$ cat config.mk
export PLATFORM = asap7
export DESIGN_NAME = pid_sequencer
export DESIGN_NICKNAME = d
export VERILOG_FILES = /design/src/rtl/pid_pkg.sv /design/src/rtl/pid_addsub.sv /design/src/rtl/pid_sequencer.sv
export SDC_FILE = /design/constraint.sdc
export NUM_CORES = 1
export LEC_CHECK = 0
export ABC_AREA = 1
export BUFFER_PORTS_ARGS = -buffer_cell BUFx2_ASAP7_75t_R
export CAP_MARGIN = 20
export CORE_ASPECT_RATIO = 2
export CORE_UTILIZATION = 54
export CORNER = TC
export CTS_CLUSTER_SIZE = 25
export DETAILED_ROUTE_END_ITERATION = 7
export HOLD_SLACK_MARGIN = 10.0
export PLACE_DENSITY = 0.81
export RECOVER_POWER = 50
export SLEW_MARGIN = 10
export SYNTH_ARGS = -nofsm -noshare
export SYNTH_HDL_FRONTEND = slang
export SYNTH_HIERARCHICAL = 1
export SYNTH_MINIMUM_KEEP_SIZE = 0
export SYNTH_SLANG_ARGS = --single-unit
$ cat constraint.sdc
# times in ps, capacitances in fF
create_clock -name clk -period 976 [get_ports clk]
set_input_delay 195.2 -clock clk [delete_from_list [all_inputs] [get_ports clk]]
set_output_delay 195.2 -clock clk [all_outputs]
set_load 2 [all_outputs]
$ cat src/rtl/pid_pkg.sv
// Shared types, constants and helpers for the PID update sequencer.
package pid_pkg;

  localparam int PID_ACC_W = 16;

  // One state per arithmetic step; each state uses the shared adder once
  typedef enum logic [2:0] {
    IDLE,
    ERR,
    INT,
    DER,
    SUM1,
    SUM2
  } state_e;

  // Adder operand A sources
  typedef enum logic [2:0] {
    OPA_SP,
    OPA_I,
    OPA_E,
    OPA_E_KP,
    OPA_Y
  } opa_e;

  // Adder operand B sources
  typedef enum logic [2:0] {
    OPB_MEAS,
    OPB_E,
    OPB_EPREV,
    OPB_I_KI,
    OPB_D_KD
  } opb_e;

  // Widen an unsigned 8-bit pin value into a non-negative signed operand
  function automatic logic signed [31:0] sext8(input logic [7:0] v);
    return $signed({24'd0, v});
  endfunction

  // Saturate a signed value to the unsigned 0..255 output range
  function automatic logic [7:0] sat_u8(input logic signed [31:0] v);
    if (v < 0)
      return 8'd0;
    else if (v > 255)
      return 8'hFF;
    else
      return v[7:0];
  endfunction

endpackage

$ cat src/rtl/pid_addsub.sv
// Single shared adder/subtractor used by every arithmetic step of a sample.
module pid_addsub #(
  parameter int W = 16
) (
  input  logic signed [W-1:0] i_a,
  input  logic signed [W-1:0] i_b,
  input  logic                i_sub,
  output logic signed [W-1:0] o_sum
);

  // Add or subtract the two operands selected by the sequencer
  always_comb begin
    if (i_sub)
      o_sum = i_a - i_b;
    else
      o_sum = i_a + i_b;
  end

endmodule

$ cat src/rtl/pid_sequencer.sv
// Multi-cycle PID controller: one sample is processed over five steps that
// all share a single adder, producing a saturated 8-bit control value.
module pid_sequencer
  import pid_pkg::*;
#(
  parameter int ACC_W = PID_ACC_W,
  parameter int I_LIM = 2000
) (
  input  logic                    clk,
  input  logic                    rst,
  input  logic                    i_start,
  input  logic                    i_clear_int,
  input  logic [7:0]              i_setpoint,
  input  logic [7:0]              i_measurement,
  input  logic [2:0]              i_kp_sh,
  input  logic [2:0]              i_ki_sh,
  input  logic [2:0]              i_kd_sh,
  output logic [7:0]              o_ctrl_out,
  output logic                    o_done,
  output logic                    o_busy,
  output logic signed [ACC_W-1:0] o_integ
);

  localparam logic signed [ACC_W-1:0] LIM_P = ACC_W'(I_LIM);
  localparam logic signed [ACC_W-1:0] LIM_N = -LIM_P;

  state_e r_state;
  state_e w_nextState;

  logic [7:0]              r_sp;
  logic [7:0]              r_meas;
  logic signed [ACC_W-1:0] r_e;
  logic signed [ACC_W-1:0] r_i;
  logic signed [ACC_W-1:0] r_eprev;
  logic signed [ACC_W-1:0] r_d;
  logic signed [ACC_W-1:0] r_y;
  logic [7:0]              r_ctrl;
  logic                    r_done;

  opa_e                    w_selA;
  opb_e                    w_selB;
  logic                    w_sub;
  logic                    w_busy;
  logic signed [ACC_W-1:0] w_opA;
  logic signed [ACC_W-1:0] w_opB;
  logic signed [ACC_W-1:0] w_sum;
  logic signed [ACC_W-1:0] w_eKp;
  logic signed [ACC_W-1:0] w_iKi;
  logic signed [ACC_W-1:0] w_dKd;
  logic signed [ACC_W-1:0] w_intClamped;

  // Gain shifts are arithmetic so negative terms round toward minus infinity
  assign w_eKp = r_e >>> i_kp_sh;
  assign w_iKi = r_i >>> i_ki_sh;
  assign w_dKd = r_d >>> i_kd_sh;

  // State register; reset abandons any sample in flight
  always_ff @(posedge clk or posedge rst) begin
    if (rst)
      r_state <= IDLE;
    else
      r_state <= w_nextState;
  end

  // Next state: a fixed walk through the five arithmetic steps
  always_comb begin
    w_nextState = r_state;
    unique case (r_state)
      IDLE:    if (i_start) w_nextState = ERR;
      ERR:     w_nextState = INT;
      INT:     w_nextState = DER;
      DER:     w_nextState = SUM1;
      SUM1:    w_nextState = SUM2;
      SUM2:    w_nextState = IDLE;
      default: w_nextState = IDLE;
    endcase
  end

  // Per-state adder operand selection and busy flag
  always_comb begin
    w_busy = 1'b1;
    w_selA = OPA_SP;
    w_selB = OPB_MEAS;
    w_sub  = 1'b0;
    unique case (r_state)
      IDLE: w_busy = 1'b0;
      ERR:  w_sub  = 1'b1;
      INT: begin
        w_selA = OPA_I;
        w_selB = OPB_E;
      end
      DER: begin
        w_selA = OPA_E;
        w_selB = OPB_EPREV;
        w_sub  = 1'b1;
      end
      SUM1: begin
        w_selA = OPA_E_KP;
        w_selB = OPB_I_KI;
      end
      SUM2: begin
        w_selA = OPA_Y;
        w_selB = OPB_D_KD;
      end
      default: w_busy = 1'b0;
    endcase
  end

  // Operand A mux feeding the shared adder
  always_comb begin
    w_opA = '0;
    unique case (w_selA)
      OPA_SP:   w_opA = ACC_W'(sext8(r_sp));
      OPA_I:    w_opA = r_i;
      OPA_E:    w_opA = r_e;
      OPA_E_KP: w_opA = w_eKp;
      OPA_Y:    w_opA = r_y;
      default:  w_opA = '0;
    endcase
  end

  // Operand B mux feeding the shared adder
  always_comb begin
    w_opB = '0;
    unique case (w_selB)
      OPB_MEAS:  w_opB = ACC_W'(sext8(r_meas));
      OPB_E:     w_opB = r_e;
      OPB_EPREV: w_opB = r_eprev;
      OPB_I_KI:  w_opB = w_iKi;
      OPB_D_KD:  w_opB = w_dKd;
      default:   w_opB = '0;
    endcase
  end

  pid_addsub #(
    .W(ACC_W)
  ) u_addsub (
    .i_a   (w_opA),
    .i_b   (w_opB),
    .i_sub (w_sub),
    .o_sum (w_sum)
  );

  // Integrator limit is a comparator on the adder result, not extra adder work
  always_comb begin
    if (w_sum > LIM_P)
      w_intClamped = LIM_P;
    else if (w_sum < LIM_N)
      w_intClamped = LIM_N;
    else
      w_intClamped = w_sum;
  end

  // Datapath registers: each state captures the adder result it produced
  always_ff @(posedge clk or posedge rst) begin
    if (rst) begin
      r_sp    <= '0;
      r_meas  <= '0;
      r_e     <= '0;
      r_i     <= '0;
      r_eprev <= '0;
      r_d     <= '0;
      r_y     <= '0;
      r_ctrl  <= '0;
      r_done  <= 1'b0;
    end else begin
      r_done <= (r_state == SUM2);
      unique case (r_state)
        IDLE: begin
          if (i_clear_int) begin
            r_i     <= '0;
            r_eprev <= '0;
          end
          if (i_start) begin
            r_sp   <= i_setpoint;
            r_meas <= i_measurement;
          end
        end
        ERR:  r_e <= w_sum;
        INT:  r_i <= w_intClamped;
        DER: begin
          r_d     <= w_sum;
          r_eprev <= r_e;
        end
        SUM1: r_y <= w_sum;
        SUM2: r_ctrl <= sat_u8(32'(w_sum));
        default: ;
      endcase
    end
  end

  assign o_ctrl_out = r_ctrl;
  assign o_done     = r_done;
  assign o_busy     = w_busy;
  assign o_integ    = r_i;

endmodule

======== After elaboration in Yosys (flattened, before gate mapping) ========
Index checks and enable logic that the tools add are counted.
cells by class
  add/subtract/negate cells ............... 2
  order comparisons ....................... 4
  equal/unequal tests ..................... 11
  shift operators ......................... 3
  muxes and demuxes ....................... 15
  reductions and logical operators ........ 9
operators by type and width
  kind                                                             count
  one-hot mux 16 bit (5 select lines)                              2
  2-to-1 mux 16 bit                                                4
  one-hot mux 16 bit (2 select lines)                              2
  >>> shifter 16 x 3 -> 16 bit                                     3
  adder 16 bit                                                     1
  greater-than comparator 16 x 12 -> 1 bit, second input constant  1
  greater-than comparator 16 x 9 -> 1 bit, second input constant   1
  < comparator 16 x 1 -> 1 bit, second input constant              1
  < comparator 16 x 12 -> 1 bit, second input constant             1
  2-to-1 mux 8 bit                                                 2
  subtractor 16 bit                                                1
  one-hot mux 3 bit (5 select lines)                               1
  equality test 3 x 2 -> 1 bit, second input constant              4
  one-hot mux 3 bit (4 select lines)                               1
  equality test 3 bit, second input constant                       3
  equality test 3 x 1 -> 1 bit, second input constant              2
  zero test 3 bit                                                  2
  AND reduction 2 bit                                              3
  OR reduction 5 bit                                               1
  inequality test 2 bit, second input constant                     2
  nonzero test 2 bit                                               2
  2-to-1 mux 3 bit                                                 1
  2-to-1 mux 1 bit                                                 2
  OR reduction 2 bit                                               1
storage, ports and cells
  register bits after elaboration ......... 108
  output and inout port bits .............. 26

======== Logic depth before layout (Yosys ltp) ========
Gate-level depths: netlist of the first run.
  depth in word-level cells ............... 10
  depth in mapped cells ................... 28
  mapped depth without buffers ............ 26

======== By module ========
Netlist of the first run, hierarchy kept.
modules (own cells, without submodules)
  module         times used  cells each  area each (µm²)  seq. area each (µm²)
  pid_sequencer  1           906         114.030          39.424
  pid_addsub     1           279         28.110           0.000

======== Least setup slack after synthesis of the first run ========
Ideal clock, no wire load.
  path type ............................... input-to-reg
  start point ............................. in i_kd_sh[1]
  end point ............................... reg r_i[5], in the netlist o_integ[5]
  setup time .............................. 26.8 ps
  arrival time ............................ 798.3 ps
  required time ........................... 949.2 ps
  setup slack ............................. 151.0 ps
  stages .................................. 24
  buffers on the path ..................... 2
  cell sequence ........................... BUFx3 -> INVx2 -> BUFx3 -> OAI21x1 -> AOI21x1 -> OAI21x1 -> NAND3x1 -> NOR2x2 -> AOI21x1 -> NOR2x2 -> XOR2x2 -> NAND2x2 -> NAND2x2 -> NOR2x2 -> INVx3 -> NOR3x2 -> NOR2x1 -> XNOR2x2 -> NOR2x1 -> NAND2x1 -> OAI21x1 -> NAND2x1 -> AND2x2 -> OAI21x1
between the ends
  longest elaborated chain between the ends .. 8
  elaborated cells on any way between the ends .. 10
  those cells by class .................... 2 x add/sub; 2 x order compare; 1 x shift; 5 x mux
ends and longest elaborated chain
  item                                               line                                text
  start, declared                                    pid_sequencer.sv:17                 input logic [2:0] i_kd_sh,
  >>> shifter 16 x 3 -> 16 bit (*)                   pid_sequencer.sv:55                 assign w_dKd = r_d >>> i_kd_sh;
  one-hot mux 16 bit (5 select lines) (*)            pid_sequencer.sv:125                unique case (w_selB)
  named net w_opB[1]                                 pid_sequencer.sv:45                 logic signed [ACC_W-1:0] w_opB;
  adder 16 bit or subtractor 16 bit (tied branches)  pid_addsub.sv:16, pid_addsub.sv:14
  2-to-1 mux 16 bit (*)                              pid_addsub.sv:13                    if (i_sub)
  named net w_sum[9]                                 pid_sequencer.sv:46                 logic signed [ACC_W-1:0] w_sum;
  < comparator 16 x 12 -> 1 bit                      pid_sequencer.sv:148                else if (w_sum < LIM_N)
  2-to-1 mux 16 bit                                  pid_sequencer.sv:148
  2-to-1 mux 16 bit (*)                              pid_sequencer.sv:146                if (w_sum > LIM_P)
  one-hot mux 16 bit (2 select lines) (*)            pid_sequencer.sv:168                unique case (r_state)
  end signal, assigned                               pid_sequencer.sv:180                INT: r_i <= w_intClamped;
  end, declared                                      pid_sequencer.sv:33                 logic signed [ACC_W-1:0] r_i;
The timed path passes the listed nets; every way through them passes the cells marked *.
A chain may end at the register's enable or synchronous reset.

======== Worst setup path after layout of the first run ========
  start point ............................. in i_ki_sh[0]
  end point ............................... reg r_ctrl[3], in the netlist o_ctrl_out[3]
between the ends
  longest elaborated chain between the ends .. 7
  elaborated cells on any way between the ends .. 9
  those cells by class .................... 2 x add/sub; 2 x order compare; 1 x shift; 4 x mux
ends and longest elaborated chain
  item                                               line                                text
  start, declared                                    pid_sequencer.sv:16                 input logic [2:0] i_ki_sh,
  >>> shifter 16 x 3 -> 16 bit (*)                   pid_sequencer.sv:54                 assign w_iKi = r_i >>> i_ki_sh;
  one-hot mux 16 bit (5 select lines) (*)            pid_sequencer.sv:125
  named net w_opB[0]                                 pid_sequencer.sv:45
  adder 16 bit or subtractor 16 bit (tied branches)  pid_addsub.sv:16, pid_addsub.sv:14
  2-to-1 mux 16 bit (*)                              pid_addsub.sv:13
  named net w_sum[15]                                pid_sequencer.sv:46
  greater-than comparator 16 x 9 -> 1 bit            pid_pkg.sv:43                       else if (v > 255)
  2-to-1 mux 8 bit                                   pid_pkg.sv:43
  2-to-1 mux 8 bit (*)                               pid_pkg.sv:41                       if (v < 0)
  end signal, assigned                               pid_sequencer.sv:186                SUM2: r_ctrl <= sat_u8(32'(w_sum));
  end, declared                                      pid_sequencer.sv:37                 logic [7:0] r_ctrl;
Marks and branches as above.

==> key figures, run 1 <==
Status
  • Run status: finished, violations left
  • Violations in the final reports: capacitance limit, slew limit

Finish
  • Filler Cell Count: ~1400
  • Share of layout cells above drive strength 1: approximately 16%
  • Area growth syn-to-layout: 8.70%
  • Final #Nets: 1335
  • Antenna Cells: 0

STA
  • Achievable Freq: about 1100 MHz
  • Setup repair after global routing missed its margin: no
  • Hold Fails Final Rpt: 0
  • Worst clock skew on the final layout: between 6 and 7 ps
  • Worst-margin pin slew: approximately 520 ps
  • Period Utilization, post-route: 91.5%
  • Final Max Tran Viols: 62
  • Accumulated negative setup slack: 0 ps
  • Time the worst path needs with I/O delays and setup: between 800 and 900 ps
  • Number of endpoints failing setup at the final stage: 0
  • Worst slew slack as a fraction of its limit: -63.0%

Place
  • PortBufs: between 50 and 60
  • Final HPWL DP: 3010 um
  • Placer Congestion: 0.638

Detailed routing
  • DRC violation count after routing: 0
  • Router iterations before antenna repair: 5
  • DRT Wirelength: between 3000 and 4000 um
  • Routed wirelength normalized by instance count: ~2.5 um
  • Overall via count from detail_route: between 10000 and 15000
  • Detail-routed via count per cell: about 7.3
  • Starting DRC count in detailed routing: ~180
  • Antenna Nets Post-Route: 0

Clock network
  • Number of post-CTS setup repair buffers: 0
  • Root buffer cell: BUFx8_ASAP7_75t_R
  • Post-cts repair resize count: 0
  • Skew-Pair Late Insertion Delay: roughly 61 ps
  • CTS Buffer Depth: 2
  • Number of H-tree levels: 3
  • Clk sink count: 104
  • Reg clk slew, reported paths: approximately 24 ps
  • TritonCTS clock tree: done
  • Number of buffers created by CTS: 9
  • Hold-fix buffers at CTS: 0

Floorplanning
  • Chip height: roughly 25 um
  • I/O Pins: between 50 and 60
  • Std-Cell Core Area: about 260 um2
  • Floorplan die width: ~13 um
  • Initial standard-cell utilization of the core: ~55%
  • Number of rows in the core area: 84
  • Die ar.: around 340 um2

Logic synthesis
  • Dominant synthesized flop cell: DFFASRHQNx1_ASAP7_75t_R
  • Top post-synthesis cells by count: 161 x INVx1_ASAP7_75t_R, 144 x NOR2x1_ASAP7_75t_R, 133 x OAI21x1_ASAP7_75t_R
  • Warnings, synthesis: 33
  • Async set or reset register ratio after synthesis: 100%
  • Total of flip-flops plus latches after synthesis: 104
  • Count of cell types in the netlist: between 40 and 50
  • Most frequent cell after synthesis: INVx1_ASAP7_75t_R
  • Cell type with the highest aggregate area in the netlist: DFFASRHQNx1_ASAP7_75t_R
  • Cells taking the most area after synthesis: DFFASRHQNx1_ASAP7_75t_R 28%, OAI21x1_ASAP7_75t_R 11%, NOR2x1_ASAP7_75t_R 8.9%
  • Sequential share of the synthesized area: between 20% and 30%
  • Share of the synthesized area in the top cell type: between 20 and 30%
  • Syn Area/Cell: 0.120 um2
  • Cell area after technology mapping: ~140 um2
  • Syn Inst Count: approximately 1200

Setup path
  • CP required: about 1000 ps
  • WP data arrival: between 900 and 1000 ps
  • Setup crit start kind: input pin
  • Crit path capture type: register
  • Critical-path maximum fanout: 12
  • Setup CP Type: input pin to register

GRT
  • Overflow after GRT: 0
  • First-pass GRT wire length: 5410 um
  • Total global routing track utilization: between 10% and 20%
  • Pin count of the biggest net entering global routing: 62
  • Peak-usage layer in the global routing report: M3
  • Routing usage on M2: a little over a fifth
  • Via count of the first global-routing pass: a little under 10000
  • Fraction of M3 tracks used by global routing: about a third
  • M4 Use GR: under 10%

Run
  • Max-cap violations: 1

Hold path
  • Worst hold-check path type: register to register
## layout make-up
| class | count | area (um2) | share of cell area (%) |
|---|---|---|---|
| tie cells | 104 | 4.55 | 2.94 |
| inverters | 172 | 7.68 | 4.97 |
| clock buffers | 9 | 1.57 | 1.02 |
| repair buffers | 68 | 5.18 | 3.35 |
| well taps | 168 | 4.90 | 3.17 |
| flip-flops and latches | 104 | 39.4 | 25.5 |
| multi-input cells | 846 | 89.5 | 57.9 |
| clock inverters | 7 | 1.72 | 1.11 |
## flip-flops by register name, indices dropped and copies added (netlist names)
register and flops:
r_y 16, r_eprev 16, r_sp 8, r_e 16
r_meas 8, o_done 1, o_integ 12, r_state 3
o_ctrl_out 8, r_d 16
## stage by stage
| stage | worst slack [ps] | hold slack (ps) | area (um2) | util [%] | instances |
|---|---|---|---|---|---|
| finish | 82.8 | 58.1 | 155 | 59.8 | 1478 |
| global placement | 40.2 | 58.3 | 151 | 58.6 | 1462 |
| detailed placement | 33.9 | 58.3 | 151 | 58.6 | 1462 |
| CTS | 99.5 | 58.2 | 155 | 59.9 | 1478 |
| global route | 71.5 | 59.8 | 155 | 59.8 | 1478 |
| floorplan | 151 | 56.1 | 147 | - | 1288 |
## cells by family (layout without fill, tap and decap cells)
family                   Yosys count  count (layout)  share of synthesized area [%]
AO/OA/AOI/OAI                    398             398                           31.2
XOR/XNOR                          28              28                           3.17
adder cells (fa/ha/maj)            2               2                          0.236
buffers and inverters            234             256                           9.24
flip-flops                       104             104                           27.7
other                              1             104                         0.0308
AND/OR/NAND/NOR                  418             418                           28.4
## final timing paths
path	slack, ps	cells past startpoint	endpoint	startpoint
max	83	22	o_ctrl_out[3]	i_ki_sh[0]
min	58	1	o_ctrl_out[0]	o_ctrl_out[0]
max reg2reg	98	19	o_ctrl_out[3]	r_state[1]
min reg2reg	58	1	o_ctrl_out[0]	o_ctrl_out[0]
max in group asynchronous	458	3	r_y[1]	rst
min in group asynchronous	268	2	o_ctrl_out[0]	rst
## metal layers
| layer | wire [um] | up-vias |
|---|---|---|
| M7 | 0 | - |
| M6 | 0 | 0 |
| M5 | 310 | 0 |
| M4 | 268 | 136 |
| M3 | 2200 | 719 |
| M2 | 917 | 5977 |
| M1 | - | 4010 |
## placed cells by master (no fill, tap or decap), types with 2 or more instances in the layout
cell type / Yosys / routed
AND4x1_ASAP7_75t_R: 8 / 8
BUFx8_ASAP7_75t_R: 0 / 9
TIEHIx1_ASAP7_75t_R: 1 / 104
NAND2x2_ASAP7_75t_R: 12 / 12
AO21x2_ASAP7_75t_R: 9 / 9
INVx3_ASAP7_75t_R: 2 / 2
AOI22x1_ASAP7_75t_R: 13 / 13
XNOR2x2_ASAP7_75t_R: 9 / 9
AND3x1_ASAP7_75t_R: 44 / 44
AO22x2_ASAP7_75t_R: 4 / 4
INVx4_ASAP7_75t_R: 0 / 2
NAND3x1_ASAP7_75t_R: 25 / 25
XOR2x2_ASAP7_75t_R: 18 / 18
AOI221x1_ASAP7_75t_R: 6 / 6
OR3x1_ASAP7_75t_R: 5 / 5
NOR2x1_ASAP7_75t_R: 144 / 145
INVx1_ASAP7_75t_R: 161 / 163
OAI21x1_ASAP7_75t_R: 133 / 133
NAND2x1_ASAP7_75t_R: 132 / 132
OA21x2_ASAP7_75t_R: 24 / 24
AO22x1_ASAP7_75t_R: 2 / 2
AOI21x1_ASAP7_75t_R: 96 / 96
OR4x1_ASAP7_75t_R: 10 / 10
BUFx2_ASAP7_75t_R: 32 / 57
AND2x2_ASAP7_75t_R: 24 / 24
BUFx3_ASAP7_75t_R: 19 / 10
AO21x1_ASAP7_75t_R: 100 / 100
OAI22x1_ASAP7_75t_R: 8 / 8
INVx2_ASAP7_75t_R: 9 / 7
DFFASRHQNx1_ASAP7_75t_R: 104 / 104
NOR3x1_ASAP7_75t_R: 2 / 2
NOR2x2_ASAP7_75t_R: 10 / 9
## worst max-delay path, cell delays in order
cell and delay [ps]:
BUFx2_ASAP7_75t_R 39, INVx1_ASAP7_75t_R 64, NOR2x1_ASAP7_75t_R 34, OAI21x1_ASAP7_75t_R 20, AOI21x1_ASAP7_75t_R 20, OAI21x1_ASAP7_75t_R 17, NAND3x1_ASAP7_75t_R 41, NOR2x2_ASAP7_75t_R 35
AOI21x1_ASAP7_75t_R 49, NOR2x2_ASAP7_75t_R 46, NAND2x2_ASAP7_75t_R 29, NAND2x1_ASAP7_75t_R 14, AOI21x1_ASAP7_75t_R 25, NOR2x2_ASAP7_75t_R 23, NAND2x2_ASAP7_75t_R 21, NOR2x2_ASAP7_75t_R 24
NAND3x1_ASAP7_75t_R 20, NAND3x1_ASAP7_75t_R 19, NAND2x2_ASAP7_75t_R 36, INVx1_ASAP7_75t_R 57, NAND2x1_ASAP7_75t_R 77, OAI22x1_ASAP7_75t_R 25
Power of run 1 is not shown: default switching activity piles up to over one toggle a cycle in this logic, so the estimate is an artifact.
==> inputs of run 2 (changes only) <==
ABC_AREA = default   (was 1)
==> run 2 against run 1 <==
- maximum frequency fell by 3.0%
- synthesized cell count fell by 18%
- setup slack got worse by 27 ps
- the flow finishes with violations (slew limit)
- critical path type is now register to register
- flip-flop and latch count unchanged
- clock skew decreased by 0.59 ps
==> key figures, run 2 <==
Status
  • Run status: finished, violations left
  • Violations in the final reports: slew limit

STA
  • Accumulated negative setup slack: 0 ps (unchanged)
  • Time the worst path needs with I/O delays and setup: 921 ps (+27.3 ps)
  • Worst Setup Slack, final: 55.4 ps (-27.3 ps)
  • Number of endpoints failing setup at the final stage: 0 (unchanged)
  • Worst clock skew on the final layout: 5.97 ps (-0.585 ps)
  • Period Utilization, post-route: 94.3% (+2.8 points)
  • Worst-margin pin slew: 340 ps (-182 ps)
  • Worst slack on hold paths: 57.0 ps (-1.16 ps)
  • Final Max Tran Viols: 39 (-37%)
  • Hold Fails Final Rpt: 0 (unchanged)
  • Worst slew slack as a fraction of its limit: -6.12% (+57 points)
  • Achievable Freq: 1090 MHz (-3.0%)
  • Setup repair after global routing missed its margin: no

Setup path
  • WP data arrival: 973 ps (+29 ps)
  • Cell Chain, Critical Path: OR3x1 > INVx1 > OA211x2 > OR3x1 > INVx1 > XNOR2x2 > FAx1 > NOR2x1 > OA31x2 > OA211x2 > NOR3x1 > AO221x1 > AO31x2 > XOR2x1 > OR4x1 > AO22x1 > NOR3x1 > AO22x2
  • CP required: 1029 ps (+2 ps)
  • Critical-path maximum fanout: 28 (+16)
  • Slowest stage cell on the critical path: DFFASRHQNx1_ASAP7_75t_R
  • Sum of buffers and inverters on the critical path: 2 (-1)
  • Crit path max-delay family: compound AO/OA/AOI/OAI gates
  • Max stage delay on crit path: 132 ps (+56 ps)
  • Crit path capture type: register
  • Setup CP Type: register to register
  • Setup crit start kind: register

Clock network
  • Skew-Pair Late Insertion Delay: 61 ps (about the same)
  • Post-cts repair resize count: 0 (unchanged)
  • CTS Buffer Depth: 2 (unchanged)
  • Number of post-CTS setup repair buffers: 0 (unchanged)
  • Number of buffers created by CTS: 9 (unchanged)
  • Reg clk slew, reported paths: 21 ps (-2 ps)
  • TritonCTS clock tree: done
  • Hold-fix buffers at CTS: 0 (unchanged)
  • Clk sink count: 104 (unchanged)
  • Root buffer cell: BUFx8_ASAP7_75t_R
  • Number of H-tree levels: 3 (unchanged)

Place
  • Placer Congestion: 0.616 (-3.5%)
  • Worst setup timing slack at the placement stage: 29.4 ps (-4.54 ps)
  • Final HPWL DP: 2360 um (-21%)
  • PortBufs: 54 (unchanged)

Logic synthesis
  • Async set or reset register ratio after synthesis: 100% (unchanged)
  • Dominant synthesized flop cell: DFFASRHQNx1_ASAP7_75t_R
  • Syn Inst Count: 968 (-18%)
  • Cell type with the highest aggregate area in the netlist: DFFASRHQNx1_ASAP7_75t_R
  • Top post-synthesis cells by count: 107 x NAND2x1_ASAP7_75t_R, 104 x DFFASRHQNx1_ASAP7_75t_R, 99 x OA21x2_ASAP7_75t_R
  • Share of the synthesized area in the top cell type: 31.5% (+3.8 points)
  • Total of flip-flops plus latches after synthesis: 104 (unchanged)
  • Syn Area/Cell: 0.129 um2 (+7.6%)
  • Sequential share of the synthesized area: 31.5% (+3.8 points)
  • Most frequent cell after synthesis: NAND2x1_ASAP7_75t_R
  • Count of cell types in the netlist: 45 (+9.8%)
  • Cells taking the most area after synthesis: DFFASRHQNx1_ASAP7_75t_R 32%, OA21x2_ASAP7_75t_R 8.1%, OA211x2_ASAP7_75t_R 7.7%
  • Cell area after technology mapping: 125 um2 (-12%)
  • Warnings, synthesis: 33 (unchanged)

Floorplanning
  • Die ar.: 300 um2 (-11%)
  • Initial standard-cell utilization of the core: 54.8% (-0.20 points)
  • Floorplan die width: 12.8 um (-5.3%)
  • Std-Cell Core Area: 228 um2 (-12%)
  • Chip height: 23.5 um (-5.7%)
  • Number of rows in the core area: 79 (-6.0%)
  • I/O Pins: 55 (unchanged)

Hold path
  • Worst hold-check path type: register to register

Run
  • Max-cap violations: 0 (-1)

Finish
  • Final #Nets: 1106 (-17%)
  • Area growth syn-to-layout: 8.74% (about the same)
  • Multi-input logic area: 74.4 um2 (-17%)
  • Most frequent cells in the layout: 107 x NAND2x1_ASAP7_75t_R, 104 x DFFASRHQNx1_ASAP7_75t_R, 104 x TIEHIx1_ASAP7_75t_R
  • Antenna Cells: 0 (unchanged)
  • Share of layout cells above drive strength 1: 35.2% (+19 points)
  • Filler Cell Count: 1275 (-10%)
  • Sequential cell area: 39.4 um2 (unchanged)
  • Share of the core filled with cells in the final layout: 59.6% (-0.20 points)
  • Most common cell after layout, fill and taps aside: NAND2x1_ASAP7_75t_R

Detailed routing
  • Routed wirelength normalized by instance count: 2.41 um (-3.6%)
  • M3 wirelength from detailed routing: 1800 um (-18%)
  • DRT Wirelength: 2980 um (-19%)
  • DRC violation count after routing: 0 (unchanged)
  • Routed length on M2: 817 um (-11%)
  • Detail-routed via count per cell: 7.73 (+5.3%)
  • Antenna Nets Post-Route: 0 (unchanged)
  • Starting DRC count in detailed routing: 176 (-3.3%)
  • Sum of M4 wire segment lengths after detailed routing: 256 um (-4.5%)
  • Overall via count from detail_route: 9573 (-12%)
  • Router iterations before antenna repair: 4 (-1)

GRT
  • Total global routing track utilization: 11.9% (-1.6 points)
  • First-pass GRT wire length: 4500 um (-17%)
  • Pin count of the biggest net entering global routing: 68 (+9.7%)
  • Via count of the first global-routing pass: 8663 (-13%)
  • Overflow after GRT: 0 (unchanged)
run 2: logic make-up after synthesis:
family | Yosys count | share of synthesized area (%)
fa+ha+maj | 13 | 1.42
other cells | 1 | 0.0350
xor+xnor | 44 | 5.74
flops | 104 | 31.5
compound gates | 366 | 33.3
buf+inv | 176 | 8.91
simple gates | 264 | 19.0
run 2: area by class of cell:
| class | count | share of cell area (%) |
|---|---|---|
| tie | 104 | 3.35 |
| inverter | 97 | 3.18 |
| sequential | 104 | 29.0 |
| timing repair buffer | 73 | 4.12 |
| tap | 158 | 3.39 |
| clock inverter | 7 | 1.07 |
| multi-input combinational | 687 | 54.7 |
| clock buffer | 9 | 1.16 |
run 2: through the flow:
| step | instance area, um2 | instances |
|---|---|---|
| after detailed placement | 133 | 1223 |
| after CTS | 136 | 1239 |
| after global placement | 133 | 1223 |
| after floorplan | 129 | 1071 |
| final | 136 | 1239 |
| after global routing | 136 | 1239 |
run 2: worst paths after layout:
| kind | startpoint | to | slack, ps | cells past startpoint |
|---|---|---|---|---|
| min in group asynchronous | rst | r_sp[2] | 211 | 2 |
| max in group asynchronous | rst | r_y[14] | 526 | 3 |
| setup reg to reg | r_state[0] | o_integ[1] | 55 | 18 |
| setup / recovery | r_state[0] | o_integ[1] | 55 | 18 |
| hold / removal | r_eprev[0] | r_eprev[0] | 57 | 1 |
| hold reg to reg | r_eprev[0] | r_eprev[0] | 57 | 1 |
run 2: per-layer routing:
layer	up-vias	global-route usage (%)	part of all wire (%)
M5	0	3.79	3.8
M3	590	29.9	60
M4	88	2.27	8.6
M2	5383	21.0	27
M7	-	0	0
M1	3512	-	-
M6	0	0	0
Power of run 2 is left out for the same reason.
==> inputs of run 3 (changes only) <==
CTS_BUF_LIST = BUFx16f_ASAP7_75t_R   (was default)
==> run 3 against run 2 <==
- the run still ends with slew limit unresolved
- first-iteration DRC count increased by 14%
- core utilization increased by 0.58 points
- hold slack improved by 0.42 ps
- design area increased by 0.97%
- maximum frequency about the same
- flip-flop and latch count unchanged
- non-clock buffer count unchanged
- cell count unchanged
- setup slack improved by 0.60 ps
- global-route usage increased by 0.062 points
- via count about the same
- register-to-register slack about the same
- critical endpoint is now o_integ[3]
==> key figures, run 3 (synthesized netlist as in run 2, its figures left out) <==
Status
  • Run status: finished, violations left
  • Violations in the final reports: slew limit

STA
  • Time the worst path needs with I/O delays and setup: 920 ps (-0.596 ps)
  • Setup repair after global routing missed its margin: no
  • Worst clock skew on the final layout: 6.69 ps (+0.728 ps)
  • Hold Fails Final Rpt: 0 (unchanged)
  • Number of endpoints failing setup at the final stage: 0 (unchanged)
  • Period Utilization, post-route: 94.3% (about the same)
  • Final Max Tran Viols: 39 (unchanged)
  • Accumulated negative setup slack: 0 ps (unchanged)
  • Worst slew slack as a fraction of its limit: -5.69% (+0.42 points)
  • Achievable Freq: 1090 MHz (about the same)
  • Worst-margin pin slew: 338 ps (-1.35 ps)

Detailed routing
  • Router iterations before antenna repair: 4 (unchanged)
  • DRC violation count after routing: 0 (unchanged)
  • DRT Wirelength: 3000 um (+0.40%)
  • Detail-routed via count per cell: 7.73 (about the same)
  • Antenna Nets Post-Route: 0 (unchanged)
  • M3 wirelength from detailed routing: 1790 um (-0.33%)
  • Routed wirelength normalized by instance count: 2.42 um (+0.40%)
  • Overall via count from detail_route: 9577 (+0.042%)
  • Sum of M4 wire segment lengths after detailed routing: 277 um (+8.2%)
  • Routed length on M2: 809 um (-0.98%)
  • Starting DRC count in detailed routing: 200 (+14%)

Hold path
  • Worst hold-check path type: register to register
  • Startpoint of the worst hold path: r_eprev[0]

Clock network
  • TritonCTS clock tree: done
  • Number of buffers created by CTS: 9 (unchanged)
  • Root buffer cell: BUFx16f_ASAP7_75t_R
  • Skew-Pair Late Insertion Delay: 53 ps (-8 ps)
  • Number of post-CTS setup repair buffers: 0 (unchanged)
  • Number of H-tree levels: 3 (unchanged)
  • Clk sink count: 104 (unchanged)
  • Hold-fix buffers at CTS: 0 (unchanged)
  • CTS Buffer Depth: 2 (unchanged)
  • Reg clk slew, reported paths: 14 ps (-7 ps)
  • Post-cts repair resize count: 0 (unchanged)

GRT
  • First-pass GRT wire length: 4530 um (+0.58%)
  • Overflow after GRT: 0 (unchanged)
  • Pin count of the biggest net entering global routing: 68 (unchanged)
  • Total global routing track utilization: 12.0% (+0.062 points)
  • Via count of the first global-routing pass: 8684 (+0.24%)

Setup path
  • Setup crit start kind: register
  • Critical-path maximum fanout: 28 (unchanged)
  • Setup CP Type: register to register
  • WP data arrival: 962 ps (-11 ps)
  • Worst reg2reg path startpoint: r_state[0]
  • CP required: 1019 ps (-10 ps)
  • Crit. Startpoint: r_state[0]
  • Crit path capture type: register

Run
  • Max-cap violations: 0 (unchanged)

Finish
  • Final #Nets: 1106 (unchanged)
  • Share of layout cells above drive strength 1: 35.2% (unchanged)
  • Most common cell after layout, fill and taps aside: NAND2x1_ASAP7_75t_R
  • Most frequent cells in the layout: 107 x NAND2x1_ASAP7_75t_R, 104 x DFFASRHQNx1_ASAP7_75t_R, 104 x TIEHIx1_ASAP7_75t_R
  • Area growth syn-to-layout: 9.79%
  • Antenna Cells: 0 (unchanged)
  • Final instance area: 137 um2 (+0.97%)

Floorplanning
  • I/O Pins: 55 (unchanged)
  • Die ar.: 300 um2 (unchanged)
  • Chip height: 23.5 um (unchanged)
  • Std-Cell Core Area: 228 um2 (unchanged)
  • Number of rows in the core area: 79 (unchanged)
  • Initial standard-cell utilization of the core: 54.8% (unchanged)
  • Floorplan die width: 12.8 um (unchanged)

Place
  • Placer Congestion: 0.616 (unchanged)
  • PortBufs: 54 (unchanged)
  • Final HPWL DP: 2360 um (unchanged)
  • Area after detailed placement: 133 um2 (unchanged)
## run 3: final cells by class
cell class / instances / area (um2)
tap: 158 / 4.61
sequential: 104 / 39.4
tie: 104 / 4.55
timing repair buffer: 73 / 5.60
inverter: 97 / 4.32
clock buffer: 9 / 2.89
multi-input combinational: 687 / 74.4
fill: 1253 / 90.8
clock inverter: 7 / 1.46
## run 3: routing by layer
metal	vias to the layer above	track usage (%)	part of all wire [%]
M2	5358	21.2	27
M7	-	0	0
M6	0	0	0
M5	0	3.80	4.0
M4	79	2.54	9.2
M3	630	29.8	60
M1	3510	-	-
## run 3: path summary, 6_finish.rpt
| kind | slack (ps) | to | depth (start not counted) |
|---|---|---|---|
| min in group asynchronous | 221 | r_sp[2] | 2 |
| worst min register to register | 57 | r_eprev[0] | 1 |
| worst min-delay path | 57 | r_eprev[0] | 1 |
| worst max register to register | 56 | o_integ[3] | 18 |
| max in group asynchronous | 510 | r_y[14] | 3 |
| worst max-delay path | 56 | o_integ[3] | 18 |
## run 3: critical path: stages, from the launching register on
cell                     delay, ps
DFFASRHQNx1_ASAP7_75t_R        130
OR3x1_ASAP7_75t_R               40
INVx1_ASAP7_75t_R               69
OA211x2_ASAP7_75t_R             82
OR3x1_ASAP7_75t_R               52
INVx1_ASAP7_75t_R               26
XNOR2x2_ASAP7_75t_R             42
FAx1_ASAP7_75t_R                44
NOR2x1_ASAP7_75t_R              22
OA31x2_ASAP7_75t_R              31
OA211x2_ASAP7_75t_R             35
NOR3x1_ASAP7_75t_R              24
AO221x1_ASAP7_75t_R             46
AO31x2_ASAP7_75t_R              30
XOR2x1_ASAP7_75t_R              31
OR4x1_ASAP7_75t_R               50
AO22x1_ASAP7_75t_R              66
NOR3x1_ASAP7_75t_R              39
AO22x2_ASAP7_75t_R              36
## run 3: per-stage QoR
step | std cells | setup slack, ps | hold WS (ps) | util (%)
2_1_floorplan | 1071 | 132 | 55.0 | -
3_3_place_gp | 1223 | 35.6 | 57.1 | 58.3
3_5_place_dp | 1223 | 29.4 | 57.4 | 58.3
4_1_cts | 1239 | 81.8 | 57.0 | 60.2
5_1_grt | 1239 | 37.0 | 58.2 | 60.2
6_report | 1239 | 56.0 | 57.4 | 60.2
Power of run 3 is left out for the same reason.
